[src/rtl/chess_pkg.sv]
// Shared board definitions: slot layout, reset placement and the move-controller state enum.
// Latency: none, declarations only.
// Backpressure: not applicable.
package chess_pkg;

  localparam int SLOTS  = 16;
  localparam int SLOT_W = 6;

  // Slot roles, identical for both colours.
  localparam int KING_SLOT   = 0;
  localparam int QUEEN_SLOT  = 1;
  localparam int BISHOP_BASE = 2;
  localparam int KNIGHT_BASE = 4;
  localparam int ROOK_BASE   = 6;
  localparam int PAWN_BASE   = 8;

  // Opening position; slot k lives at [6k+5:6k] as {row, col}.
  localparam logic [SLOTS*SLOT_W-1:0] WHITE_RESET_LOC = 96'h20928B30D38F0070460850C4;
  localparam logic [SLOTS*SLOT_W-1:0] BLACK_RESET_LOC = 96'hC31CB3D35DB7E3FE7EEBDEFC;

  typedef logic [SLOT_W-1:0] square_t;

  typedef enum logic [2:0] {
    ST_IDLE,
    ST_SCAN,
    ST_SELECTED,
    ST_WAIT_BLANK,
    ST_COMMIT
  } board_state_t;

  function automatic square_t slot_square(input logic [SLOTS*SLOT_W-1:0] vec,
                                          input logic [3:0] k);
    return vec[int'(k)*SLOT_W +: SLOT_W];
  endfunction

endpackage

[src/rtl/square_slot_scanner.sv]
// Walks slots 15..0, comparing both colours' alive pieces against a target square.
// Latency: start pulse, 16 compare cycles, then done is high for one cycle.
// Backpressure: none; results hold until the next start.
// Ports: clk12/reset; start, player, tgt, loc_w/loc_b, alive_w/alive_b in;
//        done, own_hit/own_k (side to move), opp_hit/opp_k (other side) out.
module square_slot_scanner
  import chess_pkg::*;
(
  input  logic        clk12,
  input  logic        reset,
  input  logic        start,
  input  logic        player,
  input  logic [5:0]  tgt,
  input  logic [95:0] loc_w,
  input  logic [95:0] loc_b,
  input  logic [15:0] alive_w,
  input  logic [15:0] alive_b,
  output logic        done,
  output logic        own_hit,
  output logic [3:0]  own_k,
  output logic        opp_hit,
  output logic [3:0]  opp_k
);

  logic        running;
  logic [3:0]  k;
  logic [95:0] own_loc;
  logic [95:0] opp_loc;
  logic [15:0] own_alive;
  logic [15:0] opp_alive;
  logic        own_match;
  logic        opp_match;

  assign own_loc   = player ? loc_b   : loc_w;
  assign opp_loc   = player ? loc_w   : loc_b;
  assign own_alive = player ? alive_b : alive_w;
  assign opp_alive = player ? alive_w : alive_b;

  // Captured pieces keep their last square, so the alive bit gates the match.
  assign own_match = own_alive[k] && (slot_square(own_loc, k) == tgt);
  assign opp_match = opp_alive[k] && (slot_square(opp_loc, k) == tgt);

  always_ff @(posedge clk12) begin
    if (reset) begin
      running <= 1'b0;
      k       <= 4'd0;
      done    <= 1'b0;
      own_hit <= 1'b0;
      own_k   <= 4'd0;
      opp_hit <= 1'b0;
      opp_k   <= 4'd0;
    end else begin
      done <= 1'b0;
      if (start) begin
        running <= 1'b1;
        k       <= 4'd15;
        own_hit <= 1'b0;
        own_k   <= 4'd0;
        opp_hit <= 1'b0;
        opp_k   <= 4'd0;
      end else if (running) begin
        if (own_match) begin
          own_hit <= 1'b1;
          own_k   <= k;
        end
        if (opp_match) begin
          opp_hit <= 1'b1;
          opp_k   <= k;
        end
        if (k == 4'd0) begin
          running <= 1'b0;
          done    <= 1'b1;
        end
        k <= k - 4'd1;
      end
    end
  end

endmodule

[src/rtl/board_move_controller.sv]
// Sole writer of board state: turns cursor + enter/esc edges into select/move/capture updates.
// Latency: enter edge -> SCAN next cycle; decision 17 cycles after the edge; commit after vsync
//          (BOARD_VBLANK_COMMIT_EN) or 18 cycles after the edge when that macro is undefined.
// Backpressure: key edges arriving while busy are dropped, not queued.
// Ports: clk12/reset; cursor, enter_pressed, esc_pressed, vsync in;
//        location/alive vectors per colour, player, sel_valid, sel_square, busy, move_done out.
module board_move_controller
  import chess_pkg::*;
(
  input  logic        clk12,
  input  logic        reset,
  input  logic [5:0]  cursor,
  input  logic        enter_pressed,
  input  logic        esc_pressed,
  input  logic        vsync,
  output logic [95:0] location_vectors_w,
  output logic [95:0] location_vectors_b,
  output logic [15:0] alive_vectors_w,
  output logic [15:0] alive_vectors_b,
  output logic        player,
  output logic        sel_valid,
  output logic [5:0]  sel_square,
  output logic        busy,
  output logic        move_done
);

  board_state_t state;
  board_state_t state_nxt;

  logic       enter_q;
  logic       esc_q;
  logic       enter_edge;
  logic       esc_edge;
  square_t    tgt;
  logic       dest_search;
  logic [3:0] src_k;
  logic       scan_start;
  logic       sel_load;

  logic       scan_done;
  logic       own_hit;
  logic [3:0] own_k;
  logic       opp_hit;
  logic [3:0] opp_k;

  assign enter_edge = enter_pressed & ~enter_q;
  assign esc_edge   = esc_pressed & ~esc_q;

`ifndef BOARD_VBLANK_COMMIT_EN
  logic unused_vsync;
  assign unused_vsync = vsync;
`endif

  square_slot_scanner u_scanner (
    .clk12   (clk12),
    .reset   (reset),
    .start   (scan_start),
    .player  (player),
    .tgt     (tgt),
    .loc_w   (location_vectors_w),
    .loc_b   (location_vectors_b),
    .alive_w (alive_vectors_w),
    .alive_b (alive_vectors_b),
    .done    (scan_done),
    .own_hit (own_hit),
    .own_k   (own_k),
    .opp_hit (opp_hit),
    .opp_k   (opp_k)
  );

  always_ff @(posedge clk12) begin
    if (reset) state <= ST_IDLE;
    else       state <= state_nxt;
  end

  always_comb begin
    state_nxt  = state;
    scan_start = 1'b0;
    sel_load   = 1'b0;
    case (state)
      ST_IDLE: begin
        if (enter_edge) begin
          state_nxt  = ST_SCAN;
          scan_start = 1'b1;
        end
      end
      ST_SELECTED: begin
        // Esc has priority over a simultaneous enter.
        if (esc_edge) begin
          state_nxt = ST_IDLE;
        end else if (enter_edge) begin
          state_nxt  = ST_SCAN;
          scan_start = 1'b1;
        end
      end
      ST_SCAN: begin
        if (scan_done) begin
          if (!dest_search) begin
            if (own_hit) begin
              state_nxt = ST_SELECTED;
              sel_load  = 1'b1;
            end else begin
              state_nxt = ST_IDLE;
            end
          end else if (own_hit) begin
            // Own piece at the target: same square deselects, another square reselects.
            if (tgt == sel_square) begin
              state_nxt = ST_IDLE;
            end else begin
              state_nxt = ST_SELECTED;
              sel_load  = 1'b1;
            end
          end else begin
`ifdef BOARD_VBLANK_COMMIT_EN
            state_nxt = ST_WAIT_BLANK;
`else
            state_nxt = ST_COMMIT;
`endif
          end
        end
      end
`ifdef BOARD_VBLANK_COMMIT_EN
      ST_WAIT_BLANK: begin
        if (vsync) state_nxt = ST_COMMIT;
      end
`endif
      ST_COMMIT: state_nxt = ST_IDLE;
      default:   state_nxt = ST_IDLE;
    endcase
  end

  assign sel_valid = (state == ST_SELECTED) || ((state == ST_SCAN) && dest_search);
  assign busy      = (state == ST_SCAN) || (state == ST_WAIT_BLANK) || (state == ST_COMMIT);

  always_ff @(posedge clk12) begin
    if (reset) begin
      enter_q            <= 1'b0;
      esc_q              <= 1'b0;
      tgt                <= '0;
      dest_search        <= 1'b0;
      src_k              <= 4'd0;
      sel_square         <= 6'd0;
      location_vectors_w <= WHITE_RESET_LOC;
      location_vectors_b <= BLACK_RESET_LOC;
      alive_vectors_w    <= 16'hFFFF;
      alive_vectors_b    <= 16'hFFFF;
      player             <= 1'b0;
      move_done          <= 1'b0;
    end else begin
      enter_q   <= enter_pressed;
      esc_q     <= esc_pressed;
      move_done <= 1'b0;
      if (scan_start) begin
        tgt         <= cursor;
        dest_search <= (state == ST_SELECTED);
      end
      if (sel_load) begin
        sel_square <= tgt;
        src_k      <= own_k;
      end
      // Scanner hit registers are still valid here; they only clear on the next start.
      if (state == ST_COMMIT) begin
        if (player) begin
          location_vectors_b[int'(src_k)*SLOT_W +: SLOT_W] <= tgt;
          if (opp_hit) alive_vectors_w[opp_k] <= 1'b0;
        end else begin
          location_vectors_w[int'(src_k)*SLOT_W +: SLOT_W] <= tgt;
          if (opp_hit) alive_vectors_b[opp_k] <= 1'b0;
        end
        player    <= ~player;
        move_done <= 1'b1;
      end
    end
  end

endmodule
[config.mk]
export PLATFORM = ihp-sg13g2
export DESIGN_NAME = board_move_controller
export DESIGN_NICKNAME = d
export VERILOG_FILES = /design/src/rtl/chess_pkg.sv /design/src/rtl/square_slot_scanner.sv /design/src/rtl/board_move_controller.sv
export SDC_FILE = /design/constraint.sdc
export NUM_CORES = 1
export LEC_CHECK = 0
export ABC_AREA = 1
export BUFFER_PORTS_ARGS = -buffer_cell sg13g2_buf_2
export CORE_ASPECT_RATIO = 1.5
export CORE_UTILIZATION = 45
export DETAILED_ROUTE_END_ITERATION = 10
export GPL_ROUTABILITY_DRIVEN = 0
export PLACE_DENSITY = 0.74
export SETUP_SLACK_MARGIN = 0.3
export SLEW_MARGIN = 20
export SYNTH_ARGS = -nofsm -noshare
export SYNTH_HDL_FRONTEND = slang
export SYNTH_SLANG_ARGS = --single-unit
[constraint.sdc]
create_clock -name clk12 -period 1.8 [get_ports clk12]
set_input_delay 0.18 -clock clk12 [delete_from_list [all_inputs] [get_ports clk12]]
set_output_delay 0.18 -clock clk12 [all_outputs]
set_load 0.01 [all_outputs]
# After elaboration in Yosys (flattened, before gate mapping)
# Index checks and enable logic that the tools add are counted.
op_classes:
  addsub: 2
  mul: 2
  n_lt_le_gt_ge: 3
  eq_ne: 8
  n_shift: 4
  n_mux: 36
  n_bitwise: 9
  reduce_logical: 18
op_table:
  columns: ["operator", "n"]
  rows:
  - ["96-bit bitwise mux", 2]
  - ["96-bit two-way mux", 2]
  - ["96-bit by 32-bit variable part select with 6-bit output", 2]
  - ["6-bit by 33-bit variable shift with 96-bit output, first input constant", 1]
  - ["6-bit by 33-bit variable part select with 96-bit output", 1]
  - ["7-bit negator with 33-bit output", 1]
  - ["16-bit AND", 2]
  - ["16-bit two-way mux", 2]
  - ["6-bit == test", 3]
  - ["1-bit two-way mux", 16]
  - ["16-bit inverter", 1]
  - ["3-bit two-way mux", 5]
  - ["4-bit by 2-bit multiplier with 6-bit output, second input constant", 2]
  - ["4-bit by 5-bit < comparator with 1-bit output, second input constant", 2]
  - ["3-bit case mux with 3 select lines", 1]
  - ["1-bit binary-select mux with 4-bit select", 2]
  - ["4-bit two-way mux", 2]
  - ["2-bit AND reduction", 4]
  - ["3-bit by 2-bit == test with 1-bit output, second input constant", 2]
  - ["3-bit AND reduction", 2]
  - ["1-bit demux with 4-bit select", 1]
  - ["4-bit by 1-bit greater-or-equal comparator with 1-bit output, second input constant", 1]
  - ["1-bit logical AND", 4]
  - ["4-bit zero test", 1]
  - ["13 further kinds", 20]
totals:
  reg_bits: 264
  input_bits: 11
  out_inout_bits: 234
  word_cells: 102

# Logic depth before layout (Yosys ltp)
# Gate-level depths: netlist of the first run.
logic_depth:
  depth_word: 6
  mapped_depth: 18
  mapped_depth_nobuf: 15

# Cells and area by module
# From an unflattened synthesis of the first run, not the netlist that was laid out.
hier_totals:
  cells_unflattened: 2113
  hier_area_um2: 29618.2
by_module_without_submodules:
  columns: ["module", "instances", "cells_per_inst", "area_each_um2", "seq_area_each_um2"]
  rows:
  - ["board_move_controller", 1, 1254, 21219.4, 12149.2]
  - ["square_slot_scanner", 1, 859, 8398.8, 783.8]

# Worst setup path before layout of the first run
# No wires, ideal clock.
synth_timing:
  path_type: "register to register"
  start: "reg u_scanner.k[1]"
  end: "reg u_scanner.opp_k[0]"
  setup_time_ps: 119
  arrival_time_ps: 1297
  required_ps: 1681
  setup_slack_ps: 384
  path_stages_with_launch: 17
  path_buffers: 4
  period_less_slack_ps: 1416
  cell_sequence: "dfrbpq_1 -> buf_16 -> inv_16 -> buf_16 -> buf_16 -> nand2_1 -> nand3_1 -> nand3_1 -> nand3_1 -> nand3_1 -> nand2_1 -> xnor2_1 -> nor2b_1 -> buf_4 -> nand2_2 -> nand2_1 -> nor2b_2"
synth_via:
  elab_chain_cells: 5
  elab_cells_between_ends: 7
  cone_classes: "mul: 1; eq/ne: 1; shift: 1; mux: 2; reduce/logical: 2"
synth_lines:
  columns: ["element", "line", "text"]
  rows:
  - ["start, declared", "square_slot_scanner.sv:26", "logic [3:0] k;"]
  - ["start signal, assigned", "square_slot_scanner.sv:74", "k <= k - 4'd1;"]
  - ["4-bit by 2-bit multiplier with 6-bit output", "chess_pkg.sv:33", "return vec[int'(k)*SLOT_W +: SLOT_W];"]
  - ["96-bit by 32-bit variable part select with 6-bit output", "chess_pkg.sv:33", null]
  - ["6-bit == test", "square_slot_scanner.sv:41", "assign opp_match = opp_alive[k] && (slot_square(opp_loc, k) == tgt);"]
  - ["1-bit logical AND *", "square_slot_scanner.sv:41", null]
  - ["2-bit AND reduction (no line) *", null, null]
  - ["end signal, assigned", "square_slot_scanner.sv:68", "opp_k <= k;"]
  - ["end, declared", "square_slot_scanner.sv:22", "output logic [3:0] opp_k"]
# Every way passes the cells marked *; elsewhere a longest branch is shown, timed or not. The select of a mux whose other input is x is not followed.
# A chain may end at the register's enable or synchronous reset.

# Worst setup path after layout of the first run
# Same ends and word-level chain as after synthesis.

==> flow_metrics.py, run 1 <==
metrics = {
    "min_path": {
        "min-delay-start": "esc_pressed",
        "min_to": "esc_q",
        "hold_class": "in2reg",
        "hold_depth": 3,
    },
    "clock_network": {
        "clk_path_buf_depth": 3,
        "cts.sinks": 264,
        "cts_tree": "done",
        "cts_htree_levels": 3,
        "clkLatencyLatePin_ns": 0.28,
        "clockRootBuffer": "buf_16",
        "clk_pin_slew_worst_paths_ns": 0.03,
        "numCtsBuffers": 42,
    },
    "layout": {
        "syn_to_final_growth_pct": 30.4,
        "fin_nets": 2963,
        "drive_gt1_share_pct": 23.3,
        "n_antenna_cell": 0,
        "fin_cells": 2957,
        "layout_commonest_cell": "nand3_1",
        "fillCellCount": 3505,
        "fin_area_mm2": 0.0388,
        "most-common-layout-cells": "457 x nand3_1, 370 x nand2_1, 337 x buf_2",
    },
    "drt": {
        "wl_per_cell_um": 30.6,
        "ant_nets": 0,
        "drtIter0Drc": 1897,
        "drc": 0,
        "first_pass_iters": 5,
        "num_vias": 18500,
        "viasPerCell": 6.27,
        "wl_mm": 90.4,
    },
    "timing": {
        "period_needed_ns": 1.82,
        "skew_ns": 0.0116,
        "hold_viol": 0,
        "rsz0062_at_grt": "true",
        "worstMarginPinSlew_ns": 0.264,
        "slew-limit-headroom_pct": 89.5,
        "final.setup.tns_ns": -0.0527,
        "setup_viol": 4,
        "fin_ws_ns": -0.0151,
        "slew_violations": 0,
        "min_period_over_period_pct": 101,
        "max_freq_ghz": 0.551,
        "drv_fanout": 0,
    },
    "critical_path": {
        "rr_startpoint": "u_scanner.k[1]",
        "worstSetupStartpoint": "u_scanner.k[1]",
        "crit_family": "simple AND/OR/NAND/NOR gates",
        "cp_num_buf_inv": 5,
        "cp_common_cell": "nand3_1",
        "start_kind": "register",
        "critPathMaxFanout": 8,
        "crit_required_ns": 1.96,
        "worstPathArrival_ns": 1.97,
        "path_cells": "buf_16, inv_16, buf_16, buf_1, nand2_1, nand3_1, nand3_1, nand3_1, nand3_1, nand2_1, xnor2_1, nor2b_2, buf_2, nand2_2, nand2_1, nor2b_2",
        "crit_cells": 16,
        "r2r_cells": 16,
        "rrSetupSlack_ns": -0.02,
        "crit_path_end_kind": "register",
        "slowest_stage": "dfrbpq_2",
        "reg2reg_to": "u_scanner.opp_k[0]",
        "path_class": "reg2reg",
        "cpPeakStageDelay_ns": 0.20,
    },
    "logic_synthesis": {
        "syn-cell-area_mm2": 0.0297,
        "synth_seq_cells": 264,
        "synth.avg_cell_area_um2": 14.0,
        "ys_warn_count": 1,
        "synth-seq-area-share_pct": 43.5,
        "ys.flop_type": "dfrbpq_1",
        "synthesis.instances": 2127,
        "yosys.cell_types.count": 32,
    },
    "global_route": {
        "overflow": 0,
        "grt_max_degree": 9,
        "grt_pass1_vias": 16700,
        "grt_use_total_pct": 13.3,
        "antenna_found_initial": 0,
        "grt_pass1_wl_mm": 128,
    },
    "power": {
        "ir_drop_mv": 6.24,
        "p_total_w": 0.0150,
        "powerDensity_mw_per_mm2": 387,
        "power.leakage_nw": 1880,
    },
    "floorplan": {
        "dieArea_mm2": 0.0856,
        "initial_core_util_pct": 45.8,
        "core.rowCount": 82,
        "tapCellCount": 0,
        "die_w_um": 245,
        "die_y_um": 350,
        "core_area_mm2": 0.0649,
        "top_level_ports": 245,
    },
    "placed_design": {
        "dpl.cell_count": 2819,
        "io_buffers": 243,
        "hpwlAfterDp_mm": 73.3,
        "postPlaceCellArea_mm2": 0.0346,
    },
    "run_status": {
        "violations": "negative setup slack",
        "status": "finished, violations left",
    },
    "job": {
        "drv_cap": 0,
    },
}
## synth_stat cells, types with 6 or more instances
cell	n	area share, %
a21o_1	6	0.26
a21oi_1	228	7.0
buf_1	50	1.2
buf_16	10	1.5
buf_2	49	1.5
buf_4	39	1.9
buf_8	32	2.5
dfrbpq_1	264	44
inv_1	119	2.2
inv_2	24	0.59
inv_4	7	0.26
nand2_1	392	9.6
nand2_2	36	1.3
nand3_1	457	14
nor2_1	100	2.4
nor2_2	17	0.62
nor2b_1	6	0.18
nor3_1	25	0.76
o21ai_1	225	6.9
xnor2_1	10	0.49
## power breakdown
part	internal [W]	total, W	switching [W]
combinational	0.000574	0.00155	0.000978
sequential	0.00758	0.00761	0.0000330
clock	0.00395	0.00585	0.00190
## worst max-delay path by stage
stage	end
final	u_scanner.opp_k[0]
after global routing	u_scanner.opp_k[1]
after CTS	u_scanner.opp_k[1]
after detailed placement	u_scanner.opp_k[3]
after global placement	u_scanner.own_k[0]
after floorplan	u_scanner.opp_k[0]
## stage by stage
| step | hold WS [ns] | setup WS, ns | utilization, % |
|---|---|---|---|
| floorplan | 0.267 | 0.384 | - |
| global placement | 0.281 | 0.0354 | 53.3 |
| detailed placement | 0.288 | -0.108 | 53.3 |
| CTS | 0.0385 | 0.0674 | 57.9 |
| global route | 0.0402 | -0.135 | 59.8 |
| finish | 0.0781 | -0.0151 | 59.8 |
## per-layer routing
metal	wire length, um	GRT usage, %
Metal3	36200	18.8
Metal2	42700	34.2
Metal4	11200	2.24
Metal5	276	0
## registers in the layout, summed over array words and instances (netlist names), 3 cells and up
signal and count:
sel_square 6, alive_vectors_w 16, alive_vectors_b 16, tgt 6, u_scanner.k 4, u_scanner.opp_k 4, state 3, location_vectors_b 96
u_scanner.own_k 4, src_k 4, location_vectors_w 96
## worst min-delay path, delay by kind of cell
| kind | cells | cell delay [ns] |
|---|---|---|
| buffers and inverters | 2 | 0.10 |
| and+or+nand+nor | 1 | 0.03 |
## area by class of cell
type	instances	area (um^2)	area share [%]
Tie cell	264	1920	4.94
Inverter	152	1030	2.66
Timing Repair Buffer	698	6990	18.0
Sequential cell	264	12900	33.4
Clock buffer	49	2220	5.73
Multi-Input combinational cell	1530	13600	35.2
## repair_timing
item,in CTS,in global routing
resized for setup,100,152
pin swaps,33,47
endpoints found under the setup margin,191,224
hold buffers,0,0
setup buffers,30,59
## cells by family after synthesis
group	Yosys count	share of synthesized area (%)
other cells	1	0.0244
compound gates	463	14.2
simple gates	1057	29.8
buf+inv	332	11.9
flops	264	43.5
xor+xnor	10	0.488
Power figures use the tool's default switching activity.
==> run 2: changes to the inputs <==
--- a/config.mk
+++ b/config.mk
@@ -5,7 +5,6 @@
 export SDC_FILE = /design/constraint.sdc
 export NUM_CORES = 1
 export LEC_CHECK = 0
-export ABC_AREA = 1
 export BUFFER_PORTS_ARGS = -buffer_cell sg13g2_buf_2
 export CORE_ASPECT_RATIO = 1.5
 export CORE_UTILIZATION = 45
@@ -16,4 +15,5 @@
 export SLEW_MARGIN = 20
 export SYNTH_ARGS = -nofsm -noshare
 export SYNTH_HDL_FRONTEND = slang
+export SYNTH_HIERARCHICAL = 1
 export SYNTH_SLANG_ARGS = --single-unit
==> constraint.sdc (replaced) <==
create_clock -name clk12 -period 1.7 [get_ports clk12]
set_input_delay 0.17 -clock clk12 [delete_from_list [all_inputs] [get_ports clk12]]
set_output_delay 0.17 -clock clk12 [all_outputs]
set_load 0.01 [all_outputs]
==> flow_metrics.py, run 2 <==
metrics = {
    "critical_path": {
        "critPathMaxFanout": 6,
        "worstPathArrival_ns": 2.18,
        "cp_num_buf_inv": 3,
        "path_class": "reg2reg",
        "slowest_stage": "dfrbpq_2",
        "crit_family": "multiplexers",
        "cpPeakStageDelay_ns": 0.26,
        "crit_path_end_kind": "register",
        "start_kind": "register",
        "crit_required_ns": 1.85,
        "cp_common_cell": "mux2_1",
        "path_cells": "buf_2, buf_8, mux4_1, mux2_1, a22oi_1, nand3_1, xor2_1, nor4_2, nand4_1, buf_4, mux2_1",
    },
    "floorplan": {
        "die_w_um": 244,
        "core.rowCount": 82,
        "top_level_ports": 245,
        "dieArea_mm2": 0.0851,
        "tapCellCount": 0,
        "core_area_mm2": 0.0646,
        "initial_core_util_pct": 45.7,
        "die_y_um": 349,
    },
    "power": {
        "ir_drop_mv": 12.6,
        "p_seq_share_pct": 51.4,
        "powerDensity_mw_per_mm2": 401,
        "power_switching_w": 0.00271,
        "pwr-share-clk_pct": 39.9,
        "internal_power_w": 0.0130,
        "p_total_w": 0.0157,
        "switching_share_pct": 17.3,
        "p_comb_share_pct": 8.7,
        "power.leakage_nw": 1910,
    },
    "clock_network": {
        "cts.sinks": 264,
        "clkLatencyLatePin_ns": 0.28,
        "clk_pin_slew_worst_paths_ns": 0.03,
        "cts_htree_levels": 3,
        "numCtsBuffers": 42,
        "clk_path_buf_depth": 3,
        "hold_buffers": 0,
        "clockRootBuffer": "buf_16",
        "cts_tree": "done",
    },
    "drt": {
        "drtIter0Drc": 1535,
        "num_vias": 16200,
        "wl_per_cell_um": 36.9,
        "ant_nets": 0,
        "wl_mm": 89.7,
        "viasPerCell": 6.66,
        "drc": 0,
        "first_pass_iters": 6,
    },
    "layout": {
        "reg_top3": "location_vectors_b x96, location_vectors_w x96",
        "layout_commonest_cell": "buf_2",
        "syn_to_final_growth_pct": 32.4,
        "most-common-layout-cells": "319 x buf_2, 271 x buf_1, 264 x tiehi",
        "fin_nets": 2440,
        "n_antenna_cell": 0,
        "fin_cells": 2434,
        "drive_gt1_share_pct": 23.7,
    },
    "logic_synthesis": {
        "synth.avg_cell_area_um2": 18.6,
        "synthesis.instances": 1588,
        "ys.flop_type": "dfrbpq_1",
        "synth_seq_cells": 264,
        "synth.area.top_cells": "dfrbpq_1 44%, mux4_1 13%, mux2_1 6.5%, nand2_1 3.8%, a21oi_1 3.8%",
        "synth-seq-area-share_pct": 43.9,
        "ys_top_cells_by_count": "264 x dfrbpq_1, 154 x nand2_1, 123 x a21oi_1",
        "ys_warn_count": 4,
        "synth_top_cell_area_share_pct": 43.9,
        "yosys.area.top_type": "dfrbpq_1",
        "synth_most_common_cell": "dfrbpq_1",
        "syn-cell-area_mm2": 0.0295,
        "yosys.cell_types.count": 37,
    },
    "global_route": {
        "grt_pass1_vias": 15000,
        "antenna_found_initial": 0,
        "grt_use_total_pct": 13.3,
        "overflow": 0,
        "grt_pass1_wl_mm": 125,
        "grt_max_degree": 9,
    },
    "timing": {
        "slew_violations": 0,
        "period_needed_ns": 2.03,
        "worstMarginPinSlew_ns": 0.343,
        "skew_ns": 0.0167,
        "rsz0062_at_grt": "true",
        "hold_viol": 0,
        "drv_fanout": 0,
        "setup_viol": 10,
        "fin_ws_ns": -0.332,
        "slew-limit-headroom_pct": 86.3,
        "final.setup.tns_ns": -3.11,
        "holdWs_ns": 0.0588,
        "max_freq_ghz": 0.492,
        "min_period_over_period_pct": 120,
    },
    "run_status": {
        "status": "finished, violations left",
        "violations": "negative setup slack",
    },
    "min_path": {
        "hold_class": "in2reg",
    },
    "job": {
        "drv_cap": 0,
    },
    "placed_design": {
        "dpl.cell_count": 2268,
        "io_buffers": 243,
        "pre_cts_ws_ns": -0.320,
        "hpwlAfterDp_mm": 70.7,
    },
}
[run 2: cell count changes after synthesis, sizes merged, moves of 15 or more]
cell / before / now
nand2b: 4 / 71
nand4: 3 / 35
nor2b: 10 / 25
inv: 152 / 22
nand2: 428 / 160
o21ai: 225 / 97
buf: 180 / 163
mux4: 0 / 104
or2: 0 / 70
nand3: 457 / 50
a22oi: 4 / 33
a21oi: 228 / 123
mux2: 0 / 105
and2: 3 / 27
[run 2: final timing paths]
kind | slack, ns | depth (start not counted) | from | end
min | 0.06 | 2 | enter_pressed | enter_q
max | -0.33 | 11 | player | u_scanner/own_k[2]
max reg2reg | -0.33 | 11 | player | u_scanner/own_k[2]
min reg2reg | 0.28 | 2 | u_scanner/done | state[2]
[run 2: cell families (layout without fill, tap and decap cells)]
logic type	count (synthesis)	in the layout	share of synthesized area, %
and+or+nand+nor	628	628	18.6
buffers and inverters	185	769	7.40
AOI/OAI and AO/OA	267	267	8.61
DFF	264	264	43.9
muxes	209	209	19.9
xor gates and xnor gates	33	33	1.62
other	2	264	0.0492
[run 2: power groups by stage]
stage / Clock (W) / Sequential, W / Combinational (W)
2_1_floorplan: 0 / 0.00808 / 0.000957
3_3_place_gp: 0 / 0.00810 / 0.00129
3_5_place_dp: 0 / 0.00810 / 0.00131
4_1_cts: 0.00625 / 0.00804 / 0.00132
5_1_grt: 0.00647 / 0.00805 / 0.00143
6_report: 0.00625 / 0.00805 / 0.00137
[run 2: cell type report]
type | count | area, um^2
tie | 264 | 1920
inverter | 22 | 127
fill | 3185 | 25500
sequential | 264 | 13000
multi-input combinational | 1137 | 14600
timing repair buffer | 698 | 7230
clock buffer | 49 | 2220
[run 2: what timing repair did]
item | CTS | global route
pin swaps | 31 | 38
setup buffers | 54 | 63
setup endpoints to repair | 214 | 210
gates resized for setup | 80 | 107
[run 2: stage by stage]
| stage | utilization [%] | area, um^2 |
|---|---|---|
| after floorplan | - | 31400 |
| after global placement | 54.1 | 35000 |
| after detailed placement | 54.1 | 35000 |
| after CTS | 58.8 | 38000 |
| after global routing | 60.5 | 39000 |
| final | 60.5 | 39000 |
[run 2: routing by layer]
metal	GRT usage, %	share of wire [%]	vias to the layer above	routed length [um]
Metal5	0	0.091	-	82
Metal1	-	-	7387	-
Metal2	33.4	47	7599	42400
Metal4	3.05	14	26	12700
Metal3	18.2	38	1199	34500
==> run 3: changes to the inputs <==
--- a/config.mk
+++ b/config.mk
@@ -5,6 +5,7 @@
 export SDC_FILE = /design/constraint.sdc
 export NUM_CORES = 1
 export LEC_CHECK = 0
+export ABC_AREA = 1
 export BUFFER_PORTS_ARGS = -buffer_cell sg13g2_buf_2
 export CORE_ASPECT_RATIO = 1.5
 export CORE_UTILIZATION = 45
@@ -12,7 +13,6 @@
 export GPL_ROUTABILITY_DRIVEN = 0
 export PLACE_DENSITY = 0.74
 export SETUP_SLACK_MARGIN = 0.3
-export SLEW_MARGIN = 20
 export SYNTH_ARGS = -nofsm -noshare
 export SYNTH_HDL_FRONTEND = slang
 export SYNTH_HIERARCHICAL = 1
==> flow_metrics.py, run 3 <==
metrics = {
    "layout": {
        "layout_commonest_cell": "nand2_1",
        "most-common-layout-cells": "438 x nand2_1, 434 x nand3_1, 344 x buf_2",
        "syn_to_final_growth_pct": 34.4,
        "drive_gt1_share_pct": 25.1,
        "fillCellCount": 3421,
        "fin_area_mm2": 0.0398,
        "fin_util_pct": 61.5,
        "n_antenna_cell": 0,
        "reg_top3": "location_vectors_b x96, location_vectors_w x96",
        "fin_nets": 3003,
    },
    "placed_design": {
        "postPlaceCellArea_mm2": 0.0350,
        "hpwlAfterDp_mm": 74.3,
        "io_buffers": 243,
    },
    "power": {
        "powerDensity_mw_per_mm2": 418,
        "internal_power_w": 0.0132,
        "power.leakage_nw": 1830,
        "ir_drop_mv": 19.1,
        "p_seq_share_pct": 48.7,
        "switching_share_pct": 20.9,
        "p_comb_share_pct": 14.1,
        "power_switching_w": 0.00348,
        "pwr-share-clk_pct": 37.1,
    },
    "global_route": {
        "antenna_found_initial": 0,
        "overflow": 0,
        "grt_pass1_wl_mm": 129,
        "grt_max_degree": 9,
        "grt_pass1_vias": 17000,
        "grt_use_total_pct": 13.5,
    },
    "drt": {
        "wl_metal4_mm": 12.7,
        "wl_mm": 92.5,
        "drc": 0,
        "viasPerCell": 6.30,
        "wl_metal3_mm": 36.0,
        "first_pass_iters": 5,
        "ant_nets": 0,
        "wl_per_cell_um": 30.9,
        "num_vias": 18900,
        "drtIter0Drc": 1623,
        "metal2Wirelength_mm": 43.4,
    },
    "logic_synthesis": {
        "ys.flop_type": "dfrbpq_1",
        "synth.area.top_cells": "dfrbpq_1 44%, nand3_1 13%, nand2_1 12%, a21oi_1 6.7%, o21ai_1 5.5%",
        "synth_most_common_cell": "nand2_1",
        "yosys.area.top_type": "dfrbpq_1",
        "syn-cell-area_mm2": 0.0296,
        "synthesis.instances": 2113,
        "yosys.cell_types.count": 31,
        "synth.avg_cell_area_um2": 14.0,
        "ys_warn_count": 4,
        "synth_top_cell_area_share_pct": 43.7,
        "ys_top_cells_by_count": "501 x nand2_1, 434 x nand3_1, 264 x dfrbpq_1",
        "synth-seq-area-share_pct": 43.7,
        "synth_seq_cells": 264,
    },
    "timing": {
        "min_period_over_period_pct": 112,
        "fin_ws_ns": -0.201,
        "slew-limit-headroom_pct": 86.1,
        "worstMarginPinSlew_ns": 0.349,
        "skew_ns": 0.00852,
        "hold_viol": 0,
        "max_freq_ghz": 0.526,
        "slew_violations": 0,
        "period_needed_ns": 1.90,
        "rsz0062_at_grt": "true",
        "setup_viol": 10,
        "holdWs_ns": 0.0792,
        "drv_fanout": 0,
    },
    "min_path": {
        "hold_depth": 3,
        "hold_class": "in2reg",
    },
    "critical_path": {
        "crit_path_end_kind": "register",
        "r2r_cells": 17,
        "path_class": "reg2reg",
        "worstPathArrival_ns": 2.06,
        "start_kind": "register",
        "cpPeakStageDelay_ns": 0.26,
        "critPathMaxFanout": 8,
        "cp_common_cell": "nand3_1",
        "cp_num_buf_inv": 5,
        "path_cells": "inv_16, buf_8, buf_8, buf_8, nand2_1, nand3_1, nand3_1, nand3_1, nand3_1, a21oi_2, nor2b_1, nand2_1, nor2_2, buf_2, nand3_1, nand2_1, nor2_1",
        "crit_cells": 17,
        "crit_required_ns": 1.85,
        "slowest_stage": "dfrbpq_2",
        "crit_family": "simple AND/OR/NAND/NOR gates",
    },
    "clock_network": {
        "cts_htree_levels": 3,
        "clockRootBuffer": "buf_16",
        "clk_path_buf_depth": 3,
        "cts.sinks": 264,
        "numCtsBuffers": 42,
        "clkLatencyLatePin_ns": 0.27,
        "cts_tree": "done",
        "clk_pin_slew_worst_paths_ns": 0.03,
    },
    "floorplan": {
        "core_area_mm2": 0.0647,
        "tapCellCount": 0,
        "die_w_um": 244,
        "initial_core_util_pct": 45.8,
        "die_y_um": 349,
        "dieArea_mm2": 0.0854,
        "core.rowCount": 82,
        "top_level_ports": 245,
    },
    "run_status": {
        "status": "finished, violations left",
        "violations": "negative setup slack",
    },
    "job": {
        "drv_cap": 0,
    },
}
[run 3: area by class of cell]
class / instances / area (um^2) / area share [%]
clock buffers: 49 / 2220 / 5.58
tie cells: 264 / 1920 / 4.81
repair buffers: 729 / 7750 / 19.5
flip-flops and latches: 264 / 13000 / 32.5
inverters: 104 / 731 / 1.84
multi-input cells: 1587 / 14200 / 35.7
[run 3: worst min-delay path, stage by stage]
cell	delay, ns
buf_2	0.06
inv_1	0.05
nor2_1	0.04
[run 3: cell families (layout without fill, tap and decap cells)]
logic type      Yosys count  count (layout)  share of synthesized area, %
xor+xnor                  9               9                         0.441
flops                   264             264                          43.7
compound gates          411             411                          12.7
other cells               2             264                        0.0490
simple gates           1167            1167                          33.1
buf+inv                 260             882                          10.0
[run 3: routing by layer]
metal | global-route usage [%] | share of wire [%]
Metal2 | 33.1 | 47
Metal3 | 18.7 | 39
Metal4 | 3.73 | 14
Metal5 | 0 | 0.40
[run 3: repair_timing]
action,CTS,global route
hold buffers,0,0
gates cloned,0,0
pin swaps,62,128
resized for setup,93,215
setup endpoints to repair,214,233
setup buffers,55,68
[run 3: worst paths after layout]
| path | to | slack [ns] | startpoint |
|---|---|---|---|
| hold reg to reg | state[2] | 0.29 | u_scanner/own_hit |
| setup reg to reg | u_scanner/opp_k[3] | -0.20 | u_scanner/k[1] |
| setup / recovery | u_scanner/opp_k[3] | -0.20 | u_scanner/k[1] |
| hold / removal | enter_q | 0.08 | enter_pressed |
[run 3: stage by stage]
| step | power, W | worst slack (ns) | setup TNS (ns) | instances |
|---|---|---|---|---|
| 4_1_cts | 0.0165 | -0.146 | -0.990 | 2929 |
| 3_3_place_gp | 0.0101 | -0.0929 | -0.569 | 2822 |
| 5_1_grt | 0.0171 | -0.249 | -2.31 | 2997 |
| 3_5_place_dp | 0.0102 | -0.383 | -3.22 | 2825 |
| 6_report | 0.0167 | -0.201 | -1.59 | 2997 |
| 2_1_floorplan | 0.00950 | 0.302 | 0 | 2375 |
[run 3: power by group through the flow]
stage / combinational, W / clock, W / sequential (W)
after global routing: 0.00251 / 0.00643 / 0.00812
after CTS: 0.00216 / 0.00620 / 0.00811
after detailed placement: 0.00202 / 0 / 0.00817
after floorplan: 0.00136 / 0 / 0.00814
after global placement: 0.00195 / 0 / 0.00817
final: 0.00235 / 0.00618 / 0.00812
